Note: the PDK is modified. The flow below ran on ASAP7 with modified .lib files, in which the cells' delays, pin capacitances and power were randomly rescaled. The results are therefore not those of the original ASAP7. The other PDK files (.lef, .gds, wire RC) are unchanged.

## config.mk

```make
export PLATFORM = asap7
export DESIGN_NAME = udp_tx_framer
export DESIGN_NICKNAME = d
export VERILOG_FILES = /design/src/rtl/udp_tx_framer.sv
export SDC_FILE = /design/constraint.sdc
export NUM_CORES = 1
export LEC_CHECK = 0
export BUFFER_PORTS_ARGS = -buffer_cell BUFx4_ASAP7_75t_R
export CORE_ASPECT_RATIO = 0.8
export CORE_MARGIN = 1
export CORE_UTILIZATION = 50
export CORNER = TC
export CTS_BUF_LIST = BUFx2_ASAP7_75t_R BUFx4_ASAP7_75t_R BUFx8_ASAP7_75t_R
export DETAILED_ROUTE_END_ITERATION = 6
export PLACE_DENSITY = 0.76
export RECOVER_POWER = 100
export REMOVE_ABC_BUFFERS = 1
export SLEW_MARGIN = 20
export SYNTH_ARGS = -nofsm -noshare
export SYNTH_HDL_FRONTEND = slang
export SYNTH_SLANG_ARGS = --single-unit
export TC_NLDM_LIB_FILES = /design/modified/asap7sc7p5t_AO_RVT_TT_nldm_211120.lib /design/modified/asap7sc7p5t_INVBUF_RVT_TT_nldm_220122.lib /design/modified/asap7sc7p5t_OA_RVT_TT_nldm_211120.lib /design/modified/asap7sc7p5t_SIMPLE_RVT_TT_nldm_211120.lib /design/modified/asap7sc7p5t_SEQ_RVT_TT_nldm_220123.lib
```

## constraint.sdc

```tcl
# times in ps, capacitances in fF
create_clock -name axis_clk -period 630 [get_ports axis_clk]
set_clock_uncertainty 15 [all_clocks]
set_input_delay 63 -clock axis_clk [delete_from_list [all_inputs] [get_ports axis_clk]]
set_output_delay 63 -clock axis_clk [all_outputs]
set_load 2 [all_outputs]
```

## src/rtl/udp_tx_framer.sv

```systemverilog
// udp_tx_framer: prepends a one-word header (sync, sequence, length) to each
// frame of payload words and streams the result through a single output
// register stage. Frame length is captured when the header is emitted.
// Only DATA_WIDTH = 64 is meaningful because the header layout is 64 bits.
module udp_tx_framer #(
    parameter int DATA_WIDTH = 64,
    parameter int LEN_W      = 8
) (
    input  logic                  axis_clk,
    input  logic                  axis_rst,
    input  logic                  s_axis_valid,
    input  logic [DATA_WIDTH-1:0] s_axis_data,
    output logic                  s_axis_ready,
    input  logic [LEN_W-1:0]      cfg_len_words,
    output logic                  m_axis_valid,
    output logic [DATA_WIDTH-1:0] m_axis_data,
    output logic                  m_axis_last,
    input  logic                  m_axis_ready,
    output logic [31:0]           stat_frames
);

    typedef enum logic {
        IDLE    = 1'b0,
        PAYLOAD = 1'b1
    } state_t;

    state_t                state_q, state_d;
    logic [LEN_W-1:0]      len_q, len_d;
    logic [LEN_W-1:0]      count_q, count_d;
    logic [15:0]           seq_q, seq_d;
    logic [31:0]           stat_q, stat_d;
    logic                  m_valid_q, m_valid_d;
    logic [DATA_WIDTH-1:0] m_data_q, m_data_d;
    logic                  m_last_q, m_last_d;

    logic                  out_free;
    logic                  s_ready;
    logic [LEN_W-1:0]      len_new;
    logic [15:0]           len_field;
    logic [DATA_WIDTH-1:0] header_word;
    logic                  last_word;

    // A zero length request is treated as a one-word frame so every frame has payload.
    assign len_new     = (cfg_len_words == '0) ? LEN_W'(1) : cfg_len_words;
    assign len_field   = 16'(len_new);
    assign header_word = {16'hA5C3, seq_q, len_field, 16'h0000};
    assign last_word   = (count_q == (len_q - LEN_W'(1)));
    assign out_free    = !m_valid_q || m_axis_ready;

    // Next-state and output-register loading: header from IDLE, payload words in PAYLOAD.
    always_comb begin
        state_d   = state_q;
        len_d     = len_q;
        count_d   = count_q;
        seq_d     = seq_q;
        stat_d    = stat_q;
        m_valid_d = m_valid_q;
        m_data_d  = m_data_q;
        m_last_d  = m_last_q;
        s_ready   = 1'b0;

        if (out_free) begin
            m_valid_d = 1'b0;
        end

        case (state_q)
            IDLE: begin
                if (s_axis_valid && out_free) begin
                    m_valid_d = 1'b1;
                    m_data_d  = header_word;
                    m_last_d  = 1'b0;
                    len_d     = len_new;
                    count_d   = '0;
                    state_d   = PAYLOAD;
                end
            end
            PAYLOAD: begin
                s_ready = out_free;
                if (s_axis_valid && out_free) begin
                    m_valid_d = 1'b1;
                    m_data_d  = s_axis_data;
                    m_last_d  = last_word;
                    if (last_word) begin
                        seq_d   = seq_q + 16'd1;
                        stat_d  = stat_q + 32'd1;
                        state_d = IDLE;
                    end else begin
                        count_d = count_q + LEN_W'(1);
                    end
                end
            end
            default: begin
                state_d = IDLE;
            end
        endcase
    end

    // State, frame bookkeeping and the output register; reset clears everything.
    always_ff @(posedge axis_clk or posedge axis_rst) begin
        if (axis_rst) begin
            state_q   <= IDLE;
            len_q     <= '0;
            count_q   <= '0;
            seq_q     <= '0;
            stat_q    <= '0;
            m_valid_q <= 1'b0;
            m_data_q  <= '0;
            m_last_q  <= 1'b0;
        end else begin
            state_q   <= state_d;
            len_q     <= len_d;
            count_q   <= count_d;
            seq_q     <= seq_d;
            stat_q    <= stat_d;
            m_valid_q <= m_valid_d;
            m_data_q  <= m_data_d;
            m_last_q  <= m_last_d;
        end
    end

    assign s_axis_ready = s_ready;
    assign m_axis_valid = m_valid_q;
    assign m_axis_data  = m_data_q;
    assign m_axis_last  = m_last_q;
    assign stat_frames  = stat_q;

endmodule

```

## asap7_excerpts/config.mk

```make
# Some lines of asap7/config.mk
# A value set with ?= is a default, which the design's own settings replace.
export DONT_USE_CELLS          = *x1p*_ASAP7* *xp*_ASAP7*
export DONT_USE_CELLS          += SDF* ICG*
export MIN_ROUTING_LAYER       ?= M2
export MIN_CLK_ROUTING_LAYER   ?= M4
export MAX_ROUTING_LAYER       ?= M7
```

## asap7_excerpts/tech.lef

```lef
# Some lines of asap7/lef/asap7_tech_1x_201209.lef
LAYER M1
  TYPE ROUTING ;
  DIRECTION VERTICAL ;
  PITCH 0.036 ;
  WIDTH 0.018 ;
END M1
LAYER M2
  TYPE ROUTING ;
  DIRECTION HORIZONTAL ;
  WIDTH 0.018 ;
  PITCH 0.045 0.036 ;
END M2
LAYER M3
  TYPE ROUTING ;
  DIRECTION VERTICAL ;
  PITCH 0.036 ;
  WIDTH 0.018 ;
END M3
LAYER M4
  TYPE ROUTING ;
  DIRECTION HORIZONTAL ;
  PITCH 0.048 ;
  WIDTH 0.024 ;
END M4
LAYER M5
  TYPE ROUTING ;
  DIRECTION VERTICAL ;
  PITCH 0.048 ;
  WIDTH 0.024 ;
END M5
LAYER M6
  TYPE ROUTING ;
  DIRECTION HORIZONTAL ;
  PITCH 0.064 ;
  WIDTH 0.032 ;
END M6
LAYER M7
  TYPE ROUTING ;
  DIRECTION VERTICAL ;
  PITCH 0.064 ;
  WIDTH 0.032 ;
  TYPE ROUTING ;
  DIRECTION VERTICAL ;
END M7
# Some lines of asap7/lef/asap7sc7p5t_28_R_1x_220121a.lef
SITE asap7sc7p5t
  CLASS CORE ;
  SIZE 0.054 BY 0.270 ;
END asap7sc7p5t
```

## asap7_excerpts/setRC.tcl

```tcl
# Some lines of asap7/setRC.tcl
# kohm/um and fF/um, for estimates until the routed wires are extracted.
set_layer_rc -layer M2 -resistance 4.62311E-02 -capacitance 1.84542E-01
set_layer_rc -layer M3 -resistance 3.63251E-02 -capacitance 1.53955E-01
set_layer_rc -layer M4 -resistance 2.03083E-02 -capacitance 1.89434E-01
set_layer_rc -layer M5 -resistance 1.93005E-02 -capacitance 1.71593E-01
set_layer_rc -layer M6 -resistance 1.18619E-02 -capacitance 1.76146E-01
set_layer_rc -layer M7 -resistance 1.25311E-02 -capacitance 1.47030E-01
set_wire_rc -signal -resistance 3.23151E-02 -capacitance 1.73323E-01
set_wire_rc -clock -resistance 5.13971E-02 -capacitance 1.44549E-01
```

## asap7_excerpts/modified/cells.lib

```liberty
/* modified .lib (not the original values) */
/* Excerpt of the modified library that the flow read. Cells: for some kinds of gate, the type with
   the most instances after synthesis of the first run. It also covers part of the worst setup path
   after synthesis of the first run. Some of that path's arcs have their delay table, with only the
   index points near the path's slews and loads. Where several tables fit an arc's edges, the
   slowest sets its delay; tables that set no delay on this path are left out. The other tables are
   samples, cut to their first index points. Units and nominal conditions, the same in each file,
   are given once. Everything else is left out. */
/* /design/modified/asap7sc7p5t_AO_RVT_TT_nldm_211120.lib (modified) */
library (asap7sc7p5t_AO_RVT_TT_nldm_211120) {
  delay_model : table_lookup;
  capacitive_load_unit (1,ff);
  leakage_power_unit : "1pW";
  time_unit : "1ps";
  voltage_unit : "1V";
  nom_voltage : 0.7;
  lu_table_template (delay_template_7x7_x1) {
    variable_1 : input_net_transition;
    variable_2 : total_output_net_capacitance;
  }
  cell (AO32x1_ASAP7_75t_R) {
    area : 0.11664;
    leakage_power () {
      value : 158.201;
    }
    pin (Y) {
      direction : output;
      function : "(A1 * A2 * A3) + (B1 * B2)";
    }
    pin (A1) {
      direction : input;
      capacitance : 0.653119;
    }
    pin (A2) {
      direction : input;
      capacitance : 0.541934;
    }
    pin (A3) {
      direction : input;
      capacitance : 0.604925;
    }
    pin (B1) {
      direction : input;
      capacitance : 0.575966;
    }
    pin (B2) {
      direction : input;
      capacitance : 0.521473;
    }
  }
  cell (AOI221x1_ASAP7_75t_R) {
    area : 0.20412;
    pin (Y) {
      direction : output;
      function : "(!A1 * !B1 * !C) + (!A1 * !B2 * !C) + (!A2 * !B1 * !C) + (!A2 * !B2 * !C)";
      timing () {
        related_pin : "B1";
        timing_sense : negative_unate;
        timing_type : combinational;
        when : "(A1 * !A2 * B2 * !C)";
        cell_fall (delay_template_7x7_x1) {
          index_1 ("10, 20");
          index_2 ("0.72, 1.44, 2.88");
          values ( \
            "18.3345, 23.7765, 34.285", \
            "22.2967, 27.7223, 38.3553" \
          );
        }
      }
    }
    pin (A1) {
      direction : input;
      capacitance : 1.14696;
    }
    pin (A2) {
      direction : input;
      capacitance : 1.0861;
    }
    pin (B1) {
      direction : input;
      capacitance : 1.14655;
    }
    pin (B2) {
      direction : input;
      capacitance : 1.09344;
    }
    pin (C) {
      direction : input;
      capacitance : 1.13003;
    }
  }
}
/* /design/modified/asap7sc7p5t_INVBUF_RVT_TT_nldm_220122.lib (modified) */
library (asap7sc7p5t_INVBUF_RVT_TT_nldm_211120) {
  lu_table_template (delay_template_7x7_x1) {
    variable_1 : input_net_transition;
    variable_2 : total_output_net_capacitance;
  }
  power_lut_template (power_template_7x7_x1) {
    variable_1 : input_transition_time;
    variable_2 : total_output_net_capacitance;
  }
  cell (BUFx12f_ASAP7_75t_R) {
    area : 0.26244;
    pin (Y) {
      direction : output;
      function : "A";
      timing () {
        related_pin : "A";
        timing_sense : positive_unate;
        timing_type : combinational;
        cell_rise (delay_template_7x7_x1) {
          index_1 ("5, 10, 20, 40, 80, 160");
          index_2 ("5.76, 11.52");
          values ( \
            "20.8051, 24.352", \
            "23.2366, 26.7794", \
            "27.6658, 31.1916", \
            "34.3349, 37.9523", \
            "43.5015, 47.2697", \
            "55.5945, 59.7065" \
          );
        }
      }
    }
    pin (A) {
      direction : input;
      capacitance : 3.39718;
    }
  }
  cell (BUFx2_ASAP7_75t_R) {
    area : 0.0729;
    leakage_power () {
      value : 173.261;
    }
    pin (Y) {
      direction : output;
      function : "A";
    }
    pin (A) {
      direction : input;
      capacitance : 0.774705;
    }
  }
  cell (INVx1_ASAP7_75t_R) {
    area : 0.04374;
    leakage_power () {
      value : 90.5511;
    }
    pin (Y) {
      direction : output;
      function : "!A";
      timing () {
        related_pin : "A";
        timing_sense : negative_unate;
        timing_type : combinational;
        cell_rise (delay_template_7x7_x1) {
          index_1 ("5, 10");
          index_2 ("0.72, 1.44");
          values ( \
            "6.76901, 9.64443", \
            "8.52537, 11.3836" \
          );
        }
      }
      internal_power () {
        related_pin : "A";
        rise_power (power_template_7x7_x1) {
          index_1 ("5, 10, 20");
          index_2 ("0.72, 1.44");
          values ( \
            "0.0765929, 0.0785969", \
            "0.0732293, 0.0751199", \
            "0.07205, 0.0732451" \
          );
        }
      }
    }
    pin (A) {
      direction : input;
      capacitance : 0.886497;
    }
  }
}
/* /design/modified/asap7sc7p5t_OA_RVT_TT_nldm_211120.lib (modified) */
library (asap7sc7p5t_OA_RVT_TT_nldm_211120) {
  lu_table_template (delay_template_7x7_x1) {
    variable_1 : input_net_transition;
    variable_2 : total_output_net_capacitance;
  }
  cell (OA211x2_ASAP7_75t_R) {
    area : 0.11664;
    pin (Y) {
      direction : output;
      function : "(A1 * B * C) + (A2 * B * C)";
      timing () {
        related_pin : "A1";
        timing_sense : positive_unate;
        timing_type : combinational;
        cell_rise (delay_template_7x7_x1) {
          index_1 ("10, 20, 40");
          index_2 ("5.76, 11.52");
          values ( \
            "44.2848, 58.3393", \
            "47.7685, 61.8487", \
            "54.4012, 68.4948" \
          );
        }
      }
    }
    pin (A1) {
      direction : input;
      capacitance : 0.639401;
    }
    pin (A2) {
      direction : input;
      capacitance : 0.677149;
    }
    pin (B) {
      direction : input;
      capacitance : 0.515894;
    }
    pin (C) {
      direction : input;
      capacitance : 0.529835;
    }
  }
  cell (OA21x2_ASAP7_75t_R) {
    area : 0.10206;
    leakage_power () {
      value : 385.874;
    }
    pin (Y) {
      direction : output;
      function : "(A1 * B) + (A2 * B)";
    }
    pin (A1) {
      direction : input;
      capacitance : 0.726636;
    }
    pin (A2) {
      direction : input;
      capacitance : 0.766207;
    }
    pin (B) {
      direction : input;
      capacitance : 0.750177;
    }
  }
}
/* /design/modified/asap7sc7p5t_SIMPLE_RVT_TT_nldm_211120.lib (modified) */
library (asap7sc7p5t_SIMPLE_RVT_TT_nldm_211120) {
  lu_table_template (delay_template_7x7_x1) {
    variable_1 : input_net_transition;
    variable_2 : total_output_net_capacitance;
  }
  power_lut_template (power_template_7x7_x1) {
    variable_1 : input_transition_time;
    variable_2 : total_output_net_capacitance;
  }
  cell (AND3x1_ASAP7_75t_R) {
    area : 0.08748;
    leakage_power () {
      value : 109.828;
    }
    pin (Y) {
      direction : output;
      function : "(A * B * C)";
    }
    pin (A) {
      direction : input;
      capacitance : 0.684116;
    }
    pin (B) {
      direction : input;
      capacitance : 0.641497;
    }
    pin (C) {
      direction : input;
      capacitance : 0.640656;
    }
  }
  cell (AND4x2_ASAP7_75t_R) {
    area : 0.11664;
    pin (Y) {
      direction : output;
      function : "(A * B * C * D)";
      timing () {
        related_pin : "B";
        timing_sense : positive_unate;
        timing_type : combinational;
        cell_rise (delay_template_7x7_x1) {
          index_1 ("40, 80, 160, 320");
          index_2 ("1.44, 2.88");
          values ( \
            "40.2212, 44.7127", \
            "47.38, 51.9683", \
            "57.999, 62.7166", \
            "73.3212, 78.512" \
          );
        }
      }
    }
    pin (A) {
      direction : input;
      capacitance : 0.689158;
    }
    pin (B) {
      direction : input;
      capacitance : 0.63934;
    }
    pin (C) {
      direction : input;
      capacitance : 0.636472;
    }
    pin (D) {
      direction : input;
      capacitance : 0.656347;
    }
  }
  cell (NAND2x1_ASAP7_75t_R) {
    area : 0.08748;
    leakage_power () {
      value : 107.658;
    }
    pin (Y) {
      direction : output;
      function : "(!A) + (!B)";
    }
    pin (A) {
      direction : input;
      capacitance : 1.22783;
    }
    pin (B) {
      direction : input;
      capacitance : 1.22801;
    }
  }
  cell (NAND3x1_ASAP7_75t_R) {
    area : 0.16038;
    pin (Y) {
      direction : output;
      function : "(!A) + (!B) + (!C)";
      timing () {
        related_pin : "C";
        timing_sense : negative_unate;
        timing_type : combinational;
        cell_rise (delay_template_7x7_x1) {
          index_1 ("40, 80");
          index_2 ("0.72, 1.44, 2.88");
          values ( \
            "23.4287, 26.4952, 31.8148", \
            "32.3829, 36.5482, 43.6252" \
          );
        }
      }
    }
    pin (A) {
      direction : input;
      capacitance : 1.60404;
    }
    pin (B) {
      direction : input;
      capacitance : 1.56281;
    }
    pin (C) {
      direction : input;
      capacitance : 1.49792;
    }
  }
  cell (NOR2x1_ASAP7_75t_R) {
    area : 0.08748;
    leakage_power () {
      value : 160.022;
    }
    pin (Y) {
      direction : output;
      function : "(!A * !B)";
      timing () {
        related_pin : "A";
        timing_sense : negative_unate;
        timing_type : combinational;
        cell_rise (delay_template_7x7_x1) {
          index_1 ("5, 10");
          index_2 ("0.72, 1.44");
          values ( \
            "8.54645, 11.13", \
            "9.93105, 12.535" \
          );
        }
      }
    }
    pin (A) {
      direction : input;
      capacitance : 1.28174;
    }
    pin (B) {
      direction : input;
      capacitance : 1.30199;
    }
  }
  cell (OR4x1_ASAP7_75t_R) {
    area : 0.10206;
    leakage_power () {
      value : 121.693;
    }
    pin (Y) {
      direction : output;
      function : "(A) + (B) + (C) + (D)";
      timing () {
        related_pin : "A";
        timing_sense : positive_unate;
        timing_type : combinational;
        cell_rise (delay_template_7x7_x1) {
          index_1 ("5, 10");
          index_2 ("0.72, 1.44, 2.88");
          values ( \
            "11.472, 14.0779, 19.0274", \
            "12.9127, 15.5062, 20.4604" \
          );
        }
      }
    }
    pin (A) {
      direction : input;
      capacitance : 0.769066;
    }
    pin (B) {
      direction : input;
      capacitance : 0.711893;
    }
    pin (C) {
      direction : input;
      capacitance : 0.706632;
    }
    pin (D) {
      direction : input;
      capacitance : 0.731729;
    }
  }
  cell (TIEHIx1_ASAP7_75t_R) {
    area : 0.04374;
    leakage_power () {
      value : 1.2451;
    }
    pin (H) {
      direction : output;
      function : "1";
    }
  }
  cell (XNOR2x1_ASAP7_75t_R) {
    area : 0.17496;
    leakage_power () {
      value : 257.906;
    }
    pin (Y) {
      direction : output;
      function : "(A * B) + (!A * !B)";
      timing () {
        related_pin : "B";
        timing_sense : positive_unate;
        timing_type : combinational;
        when : "A";
        cell_rise (delay_template_7x7_x1) {
          index_1 ("20, 40");
          index_2 ("0.72, 1.44");
          values ( \
            "25.5683, 27.8404", \
            "29.749, 32.1208" \
          );
        }
      }
      internal_power () {
        related_pin : "B";
        when : "!A";
        rise_power (power_template_7x7_x1) {
          index_1 ("5, 10, 20");
          index_2 ("0.72, 1.44");
          values ( \
            "0.190545, 0.191668", \
            "0.188965, 0.189922", \
            "0.187223, 0.188013" \
          );
        }
      }
    }
    pin (A) {
      direction : input;
      capacitance : 2.00582;
    }
    pin (B) {
      direction : input;
      capacitance : 2.00158;
    }
  }
}
/* /design/modified/asap7sc7p5t_SEQ_RVT_TT_nldm_220123.lib (modified) */
library (asap7sc7p5t_SEQ_RVT_TT_nldm_220123) {
  lu_table_template (delay_template_7x7) {
    variable_1 : input_net_transition;
    variable_2 : total_output_net_capacitance;
  }
  power_lut_template (passive_power_template_7x1) {
    variable_1 : input_transition_time;
  }
  cell (DFFASRHQNx1_ASAP7_75t_R) {
    area : 0.37908;
    leakage_power () {
      value : 626.164;
    }
    pin (QN) {
      direction : output;
      function : "IQN";
      timing () {
        related_pin : "CLK";
        timing_sense : non_unate;
        timing_type : rising_edge;
        cell_rise (delay_template_7x7) {
          index_1 ("5, 10");
          index_2 ("1.44, 2.88, 5.76");
          values ( \
            "77.3675, 89.0522, 108.379", \
            "79.728, 91.4206, 110.749" \
          );
        }
      }
    }
    pin (CLK) {
      direction : input;
      capacitance : 0.624914;
      internal_power () {
        when : "(!D * !RESETN * !SETN * !QN)";
        rise_power (passive_power_template_7x1) {
          index_1 ("5, 10, 20");
          values ( \
            "0.218951, 0.216569, 0.212567" \
          );
        }
      }
    }
    pin (D) {
      direction : input;
      capacitance : 0.758267;
    }
    pin (RESETN) {
      direction : input;
      capacitance : 0.998717;
    }
    pin (SETN) {
      direction : input;
      capacitance : 1.45726;
    }
    ff (IQN,IQNN) {
      clear : "!SETN";
      clocked_on : "CLK";
      next_state : "!D";
      preset : "!RESETN";
    }
  }
}
```

The following results are with the modified .lib, not the original.
==> Cells and area after synthesis of the first run, for the excerpt's cell types <==
{ "synth_cells_by_type": {"columns": ["cell_type", "count", "total_area_um2"], "rows": [
  ["DFFASRHQNx1", 131, 49.659],
  ["INVx1", 113, 4.943],
  ["AO32x1", 32, 3.732],
  ["OR4x1", 32, 3.266],
  ["BUFx2", 28, 2.041],
  ["OA21x2", 27, 2.756],
  ["XNOR2x1", 22, 3.849],
  ["AND3x1", 15, 1.312],
  ["NAND2x1", 10, 0.875],
  ["NOR2x1", 7, 0.612],
  ["OA211x2", 6, 0.700],
  ["BUFx12f", 2, 0.525],
  ["NAND3x1", 2, 0.321],
  ["AOI221x1", 1, 0.204],
  ["AND4x2", 1, 0.117],
  ["TIEHIx1", 1, 0.044],
  ["types not in the excerpt (26)", 190, 23.095],
  ["total", 620, 98.050]
]} }

==> Worst setup path after synthesis of the first run, arc by arc <==
OpenSTA, ideal clock, no wires.
{ "synth_launch": {"kind": "register -> register", "launch_clk_at_ps": 0.0} }
{ "synth_arcs": {"columns": ["cell_type", "pins", "edge_in_out", "input_transition_ps", "output_load_fF", "cell_delay_ps"], "rows": [
  ["DFFASRHQNx1", "CLK->QN", "rise->rise", 0.0, 5.76, 106.0],
  ["AND4x2", "B->Y", "rise->rise", 86.6, 1.96, 49.9],
  ["AND3x2", "C->Y", "rise->rise", 19.6, 3.91, 36.0],
  ["XNOR2x1", "B->Y", "rise->rise", 24.9, 0.63, 26.3],
  ["OA211x2", "A1->Y", "rise->rise", 29.2, 8.71, 58.0],
  ["BUFx12f", "A->Y", "rise->rise", 51.9, 9.20, 39.2],
  ["BUFx12f", "A->Y", "rise->rise", 18.5, 8.95, 28.9],
  ["AOI221x1", "B1->Y", "rise->fall", 16.5, 1.43, 26.2],
  ["NAND3x1", "C->Y", "fall->rise", 47.3, 0.76, 25.2]
]} }
{ "synth_path_end": {"arrival_ps": 395.9, "required_ps": 577.6, "slack_ps": 181.8} }

The following results are with the modified .lib, not the original.
==> results.yml, run 1 <==
run_status:
  status: "finished, violations left"
  violations: "max-capacitance violations, max-slew violations"
timing:
  finalCritPeriodShare_pct: 97.4
  hold_viol_final: 0
  setup_viol: 0
  drv_slew: 109
  max_freq_mhz: 1630
  tns_ps: 0
  period_needed_ps: 614
  worst_pin_slew_ps: 689
  max_slew_margin_pct: -115
drt:
  drt-total-wl_um: 2430
  vias: 8231
  first_pass_iters: 4
  ant_nets: 0
  drtIter0Drc: 321
  drt-m2-wl_um: 756
  wl_per_cell_um: 2.01
  wl_m3_um: 1310
  routed_via_density: 6.81
  drc: 0
  route.m4.wl_um: 229
global_route:
  overflow: 0
  grt_pass1_wl_um: 3670
  gr-usage-all-layers_pct: 11.0
  grt_pass1_vias: 7653
  grt_max_degree: 75
clocking:
  cts_tree: "done"
  cts_made_buffers: 17
  clkTransAtPathRegs_ps: 33
  clk_latency_ps: 130
  root_buffer: "BUFx4"
  postCtsSetupBuffers: 0
  clock-sinks: 131
  cts.path.max_buffers: 2
  htreeDepth: 4
floorplanning:
  die_h_um: 14.5
  core_area_um2: 194
  fp.dieW_um: 17.7
  io_pins: 175
  die_area_um2: 256
  fp-row-count: 46
  start_util_pct: 50.6
setup_path:
  critPathCaptureType: "primary output"
  path_max_fanout: 35
  crit_type: "flip-flop to primary output"
  required_ps: 552
  worstSetupStartpointType: "flip-flop"
  crit_arrival_ps: 536
yosys:
  ys_seq_area_share_pct: 50.6
  synth_warnings: 1
  ys.flop_type: "DFFASRHQNx1"
  yosysMostFrequentCell: "DFFASRHQNx1"
  netlist_instances: 620
  syn_avg_cell_area_um2: 0.158
  syn-cell-area_um2: 98.1
  synth_top_cell_area_share_pct: 50.6
  synth_area_leaders: "DFFASRHQNx1 (51%), INVx1 (5.0%), XNOR2x1 (3.9%)"
  async_reset_ff_share_pct: 100
  yosys-top-cells-count: "DFFASRHQNx1 (131), INVx1 (113), AO32x1 (32), OR4x1 (32), OR3x1 (29)"
  synth_cell_types: 42
  ys_seq_elements: 131
  yosys.area.top_type: "DFFASRHQNx1"
power:
  p_leak_uw: 0.154
  vdd_drop_max_mv: 4.18
  total_power_uw: 925
  p_per_area_nw_per_um2: 6630
finish:
  final_layout_size_suffix_gt1_share_pct: 45.7
  n_antenna_cell: 0
  multi_input_area_um2: 39.3
  area_growth_pct: 42.3
  fill_cells: 852
  seq_area_um2: 49.7
  nets: 1179
  postLayoutCellArea_um2: 139
  final_cells: 1208
placement:
  dpl.hpwl_um: 1500
  io_buffers: 174
  dpl_cell_area_um2: 121
  dpl.cell_count: 984
  gp_congestion: 0.566
job:
  max-cap-violations: 1
min_path:
  min_path_type: "input pin to flip-flop"
[sequential cells by signal, summed over array words and instances, names as in the netlist]
| signal | cells |
|---|---|
| m_axis_valid | 1 |
| stat_frames | 32 |
| count_q | 8 |
| m_axis_data | 64 |
| seq_q | 16 |
| state_q | 1 |
| m_axis_last | 1 |
| len_q | 8 |
[area by class of cell]
cell class | count | share of cell area [%]
Inverter | 113 | 3.54
Sequential cell | 131 | 35.6
Timing Repair Buffer | 376 | 23.5
Clock inverter | 15 | 1.05
Clock buffer | 17 | 2.08
Multi-Input combinational cell | 333 | 28.2
Tie cell | 131 | 4.11
Tap cell | 92 | 1.92
[placed cells by master, fill, tap and decap left out, types with 4 or more instances in the layout]
cell type / instances
AND3x1: 15
AND5x1: 4
AO21x1: 21
AO221x1: 10
AO32x1: 32
AOI21x1: 18
BUFx2: 194
BUFx3: 4
BUFx4: 176
BUFx8: 16
DFFASRHQNx1: 131
INVx1: 113
INVx5: 5
INVx6: 4
NAND2x1: 10
NOR2x1: 7
OA211x2: 6
OA21x2: 27
OA22x2: 8
OAI21x1: 4
OR2x2: 10
OR3x1: 29
OR4x1: 32
OR5x1: 17
OR5x2: 5
TIEHIx1: 131
XNOR2x1: 22
XNOR2x2: 14
XOR2x2: 21
[worst max-delay path, cell delays in order, from the launching register on]
cell and delay, ps:
DFFASRHQNx1 90, BUFx4 108, NOR2x1 42, BUFx3 74, BUFx4 77
[final timing paths]
kind | start | endpoint | slack, ps | cells past startpoint
worst max-delay path | state_q | s_axis_ready | 16 | 4
worst min-delay path | s_axis_data[7] | m_axis_data[7] | 4 | 4
worst max register to register | count_q[3] | seq_q[11] | 91 | 7
worst min register to register | m_axis_last | m_axis_last | 66 | 1
max in group asynchronous | axis_rst | seq_q[7] | 36 | 6
min in group asynchronous | axis_rst | m_axis_data[19] | 142 | 5
[repair_timing]
item                                    CTS  global route
hold buffers                            167            25
hold endpoints to repair                132            32
endpoints found under the setup margin    0             1
gates resized for setup                   0             1
[through the flow]
step	worst slack [ps]	hold WS, ps	utilization (%)
final	16.2	4.38	72.0
after global routing	-3.41	-1.09	72.0
after CTS	6.22	0.130	71.1
after detailed placement	110	68.1	62.6
after global placement	113	67.9	62.6
after floorplan	-186	52.2	-
[layer usage]
layer / part of all wire (%) / track usage [%]
M7: 0 / 0
M6: 0 / 0
M5: 5.6 / 4.11
M4: 9.4 / 3.55
M3: 54 / 23.0
M2: 31 / 23.4
[power breakdown]
part           internal [µW]  switching, µW  leakage [µW]  total (µW)
clock                   95.3            146       0.00817         241
sequential               228           61.2        0.0502         289
combinational            165            229        0.0955         395
[kinds of logic (layout without fill, tap and decap cells)]
kind of cell | after synthesis | count (layout) | share of synthesized area, %
compound gates | 132 | 132 | 15.7
xor+xnor | 58 | 58 | 9.83
buf+inv | 155 | 521 | 9.20
flops | 131 | 131 | 50.6
other cells | 1 | 131 | 0.0446
simple gates | 143 | 143 | 14.6
No activity file was read; power rests on OpenSTA's default activity.
==> run 2, diff against run 1 <==
--- a/config.mk
+++ b/config.mk
@@ -8,11 +8,11 @@
 export BUFFER_PORTS_ARGS = -buffer_cell BUFx4_ASAP7_75t_R
 export CORE_ASPECT_RATIO = 0.8
 export CORE_MARGIN = 1
-export CORE_UTILIZATION = 50
+export CORE_UTILIZATION = 45
 export CORNER = TC
 export CTS_BUF_LIST = BUFx2_ASAP7_75t_R BUFx4_ASAP7_75t_R BUFx8_ASAP7_75t_R
 export DETAILED_ROUTE_END_ITERATION = 6
-export PLACE_DENSITY = 0.76
+export PLACE_DENSITY = 0.69
 export RECOVER_POWER = 100
 export REMOVE_ABC_BUFFERS = 1
 export SLEW_MARGIN = 20
The following results are with the modified .lib, not the original.
==> run 2 against run 1 <==
  * The run now ends clean
  * Count of clock-buffer cells in the layout increased by 1
  * Largest cell class unchanged
  * Hold slack got worse by 0.13 ps
  * Clock power about the same
  * First-iteration DRC count decreased by 34%
  * Cell count unchanged
==> results.yml, run 2 (synthesis results as in run 1) <==
floorplanning:
  fp.dieW_um: 18.5
  die_h_um: 15.2
  io_pins: 175
  die_area_um2: 281
  core_area_um2: 213
  fp-row-count: 48
  start_util_pct: 45.9
power:
  p_leak_uw: 0.153
  p_per_area_nw_per_um2: 6550
  vdd_drop_max_mv: 3.42
clocking:
  cts_tree: "done"
  clkTransAtPathRegs_ps: 29
  clock-sinks: 131
  root_buffer: "BUFx4"
  cts.path.max_buffers: 2
  postCtsSetupBuffers: 0
  htreeDepth: 4
  clk_latency_ps: 130
  cts_made_buffers: 17
setup_path:
  critPathCaptureType: "primary output"
  required_ps: 552
  worstSetupStartpointType: "flip-flop"
  path_max_fanout: 35
  crit_arrival_ps: 530
  crit_type: "flip-flop to primary output"
timing:
  finalCritPeriodShare_pct: 96.5
  max_freq_mhz: 1650
  period_needed_ps: 608
  drv_slew: 0
  setup_viol: 0
  worst_pin_slew_ps: 305
  timing.final.ws_setup_ps: 22.2
  rsz0062_at_grt: "false"
  max_slew_margin_pct: 4.73
  hold_viol_final: 0
drt:
  drc: 0
  drt-total-wl_um: 2340
  vias: 7988
  first_pass_iters: 4
  ant_nets: 0
  drtIter0Drc: 211
  wl_per_cell_um: 1.94
  routed_via_density: 6.61
finish:
  n_antenna_cell: 0
  fill_cells: 1080
  nets: 1175
  final_common_cell: "BUFx2"
  final_cell_mix: "BUFx2 (192), BUFx4 (175), DFFASRHQNx1 (131), TIEHIx1 (131), INVx1 (113)"
  largest_register_ffs: 64
  area_growth_pct: 41.9
  postLayoutCoreUtil_pct: 65.2
  final_layout_size_suffix_gt1_share_pct: 45.3
placement:
  io_buffers: 174
  gp_congestion: 0.559
  place_ws_ps: 104
  dpl.hpwl_um: 1520
min_path:
  min_path_type: "input pin to flip-flop"
job:
  max-cap-violations: 0
global_route:
  gr-usage-all-layers_pct: 9.75
  overflow: 0
  grt_max_degree: 78
  grt_pass1_wl_um: 3600
  grt_pass1_vias: 7406
run_status:
  status: "finished clean"
## run 2: layout make-up
cell class / count / area (µm²) / area share, %
tie: 131 / 5.73 / 4.12
tap: 96 / 2.80 / 2.01
multi-input combinational: 333 / 39.3 / 28.2
inverter: 113 / 4.94 / 3.55
clock buffer: 18 / 3.08 / 2.21
timing repair buffer: 372 / 32.4 / 23.3
sequential: 131 / 49.7 / 35.7
clock inverter: 14 / 1.24 / 0.891
## run 2: path summary, 6_finish.rpt
path                                 startpoint              end  slack (ps)  depth (start not counted)
worst min register to register      m_axis_last      m_axis_last          67                          1
min in group asynchronous              axis_rst  m_axis_data[21]          60                          5
max in group asynchronous              axis_rst        seq_q[14]          52                          8
worst min-delay path            s_axis_data[63]  m_axis_data[63]           4                          4
worst max register to register     m_axis_valid  m_axis_data[22]          51                          5
worst max-delay path                    state_q     s_axis_ready          22                          4
## run 2: what timing repair did
action	CTS	global route
hold buffers	161	27
gates resized for setup	0	2
hold endpoints to repair	148	49
endpoints found under the setup margin	0	1
## run 2: report_power, final
part | internal, µW | switching [µW] | total, µW
combinational | 160 | 225 | 385
clock | 98.8 | 140 | 239
sequential | 227 | 59.9 | 287
## run 2: through the flow
stage          cells  hold slack (ps)  instance area [µm²]  TNS, ps  total power [µW]
2_1_floorplan    708             52.2                 99.7   -12081               543
3_3_place_gp     986             67.5                  121        0               651
3_5_place_dp     986             69.1                  121        0               653
4_1_cts         1179            0.248                  137        0               910
5_1_grt         1208           -0.986                  139        0               941
6_report        1208             4.26                  139        0               911
## run 2: critical path, stage by stage (launching register included)
cell and delay [ps]:
DFFASRHQNx1 96, BUFx4f 93, NOR2x1 42, BUFx3 77, BUFx4 75
## run 2: routing by layer
metal | global-route usage, % | vias to the layer above | wire, µm
M1 | - | 2952 | -
M2 | 21.3 | 4336 | 785
M3 | 20.2 | 542 | 1230
M4 | 2.80 | 158 | 187
M5 | 3.32 | 0 | 137
M6 | 0 | 0 | 0
M7 | 0 | - | 0
==> run 3, diff against run 2 <==
--- a/config.mk
+++ b/config.mk
@@ -13,8 +13,8 @@
 export CTS_BUF_LIST = BUFx2_ASAP7_75t_R BUFx4_ASAP7_75t_R BUFx8_ASAP7_75t_R
 export DETAILED_ROUTE_END_ITERATION = 6
 export PLACE_DENSITY = 0.69
-export RECOVER_POWER = 100
 export REMOVE_ABC_BUFFERS = 1
+export SETUP_SLACK_MARGIN = 15.0
 export SLEW_MARGIN = 20
 export SYNTH_ARGS = -nofsm -noshare
 export SYNTH_HDL_FRONTEND = slang
The following results are with the modified .lib, not the original.
==> run 3 against run 2 <==
  * Sequential power about the same
  * First-iteration DRC count down 15%
  * Via count up 0.20%
  * Register-to-register slack better by 43 ps
  * Global-route usage unchanged
  * Critical path type unchanged
  * Critical endpoint unchanged
  * Largest cell class unchanged
  * Highest routed layer unchanged
==> results.yml, run 3 (synthesis results as in run 1) <==
drt:
  routed_via_density: 6.63
  drtIter0Drc: 179
  first_pass_iters: 4
  vias: 8004
  wl_per_cell_um: 1.93
  drc: 0
  ant_nets: 0
  drt-total-wl_um: 2340
finish:
  largest_register_ffs: 64
  final_cell_mix: "BUFx2 (188), BUFx4 (175), DFFASRHQNx1 (131), TIEHIx1 (131), INVx1 (112)"
  fill_cells: 1069
  final_layout_size_suffix_gt1_share_pct: 45.6
  multi_input_area_um2: 39.3
  final_common_cell: "BUFx2"
  postLayoutCoreUtil_pct: 65.6
  seq_area_um2: 49.7
  area_growth_pct: 42.8
  n_antenna_cell: 0
  nets: 1175
power:
  p_leak_uw: 0.155
  power_frac_comb_pct: 42.6
  switchingPower_uw: 426
  netSwitchingFraction_pct: 46.5
  total_power_uw: 915
  clockPowerShare_pct: 26.1
  p_per_area_nw_per_um2: 6540
  p_int_uw: 489
  sequentialPowerShare_pct: 31.4
  vdd_drop_max_mv: 3.43
floorplanning:
  fp-row-count: 48
  core_area_um2: 213
  die_area_um2: 281
  die_h_um: 15.2
  io_pins: 175
  fp.dieW_um: 18.5
  start_util_pct: 45.9
job:
  max-cap-violations: 0
placement:
  io_buffers: 174
  dpl.hpwl_um: 1520
  place_ws_ps: 104
  gp_congestion: 0.559
global_route:
  grtUsagem2_pct: 21.3
  grt_pass1_vias: 7406
  grt_max_degree: 78
  m3_usage_pct: 20.2
  gr-usage-all-layers_pct: 9.75
  busiest_layer: "M2"
  m4_usage_pct: 2.80
  grt_pass1_wl_um: 3600
  overflow: 0
setup_path:
  crit_type: "flip-flop to primary output"
  crit_arrival_ps: 512
  r2r-start: "count_q[3]"
  worstSetupStartpointType: "flip-flop"
  reg2regPathDepth: 7
  path_max_fanout: 35
  rr_endpoint: "seq_q[8]"
  critPathCaptureType: "primary output"
  rrSetupSlack_ps: 93
  required_ps: 552
timing:
  rsz0062_at_grt: "false"
  drv_slew: 0
  timing.final.ws_setup_ps: 39.5
  hold_viol_final: 0
  max_freq_mhz: 1690
  worst_pin_slew_ps: 202
  max_slew_margin_pct: 37.0
  setup_viol: 0
  tns_ps: 0
  period_needed_ps: 590
  finalCritPeriodShare_pct: 93.7
clocking:
  cts_tree: "done"
  clock-sinks: 131
  htreeDepth: 4
  cts_made_buffers: 17
  clkTransAtPathRegs_ps: 29
  root_buffer: "BUFx4"
  cts.path.max_buffers: 2
  clk_latency_ps: 130
min_path:
  hold_depth: 4
  hold_path_startpoint: "s_axis_data[63]"
  min_path_type: "input pin to flip-flop"
  min_to: "m_axis_data[63]"
run_status:
  status: "finished clean"
==> run 3: through the flow <==
stage               instance area (µm²)  std cells  hold slack (ps)
global route                        140       1208           -0.986
global placement                    121        986             67.5
CTS                                 137       1179            0.248
detailed placement                  121        986             69.1
finish                              140       1208             5.00
floorplan                          99.7        708             52.2
==> run 3: power by group through the flow <==
stage               Clock (µW)  Combinational (µW)  Sequential [µW]
floorplan                    0                 250              293
global placement             0                 359              292
detailed placement           0                 361              292
CTS                        241                 383              287
global route               248                 406              291
finish                     238                 389              287
==> run 3: worst max path at each step <==
stage	depth (start not counted)	startpoint	end
2_1_floorplan	5	state_q	count_q[4]
3_3_place_gp	7	len_q[0]	count_q[7]
3_5_place_dp	7	len_q[0]	count_q[7]
4_1_cts	4	state_q	s_axis_ready
5_1_grt	4	state_q	s_axis_ready
6_report	4	state_q	s_axis_ready
==> run 3: worst max-delay path: stages (launching register included) <==
cell	delay (ps)
DFFASRHQNx1	91
BUFx5	89
NOR2x1	38
BUFx3	76
BUFx4	74
==> run 3: what timing repair did <==
action | CTS | global route
setup endpoints to repair | 1 | 1
setup buffers | 0 | 0
gates cloned | 0 | 0
resized for setup | 1 | 2
hold buffers | 161 | 27
hold endpoints to repair | 148 | 49
==> run 3: per-layer routing <==
metal | routed length, µm | vias to the layer above
M1 | - | 2954
M4 | 190 | 162
M5 | 138 | 0
M6 | 0 | 0
M2 | 782 | 4349
M7 | 0 | -
M3 | 1220 | 539
==> run 3: final cells by class <==
class                      count  share of cell area [%]
clock buffer                  18                    2.20
clock inverter                14                   0.885
inverter                     113                    3.56
multi-input combinational    333                    28.1
sequential                   131                    35.5
tap                           96                    2.00
tie                          131                    4.09
timing repair buffer         372                    23.7
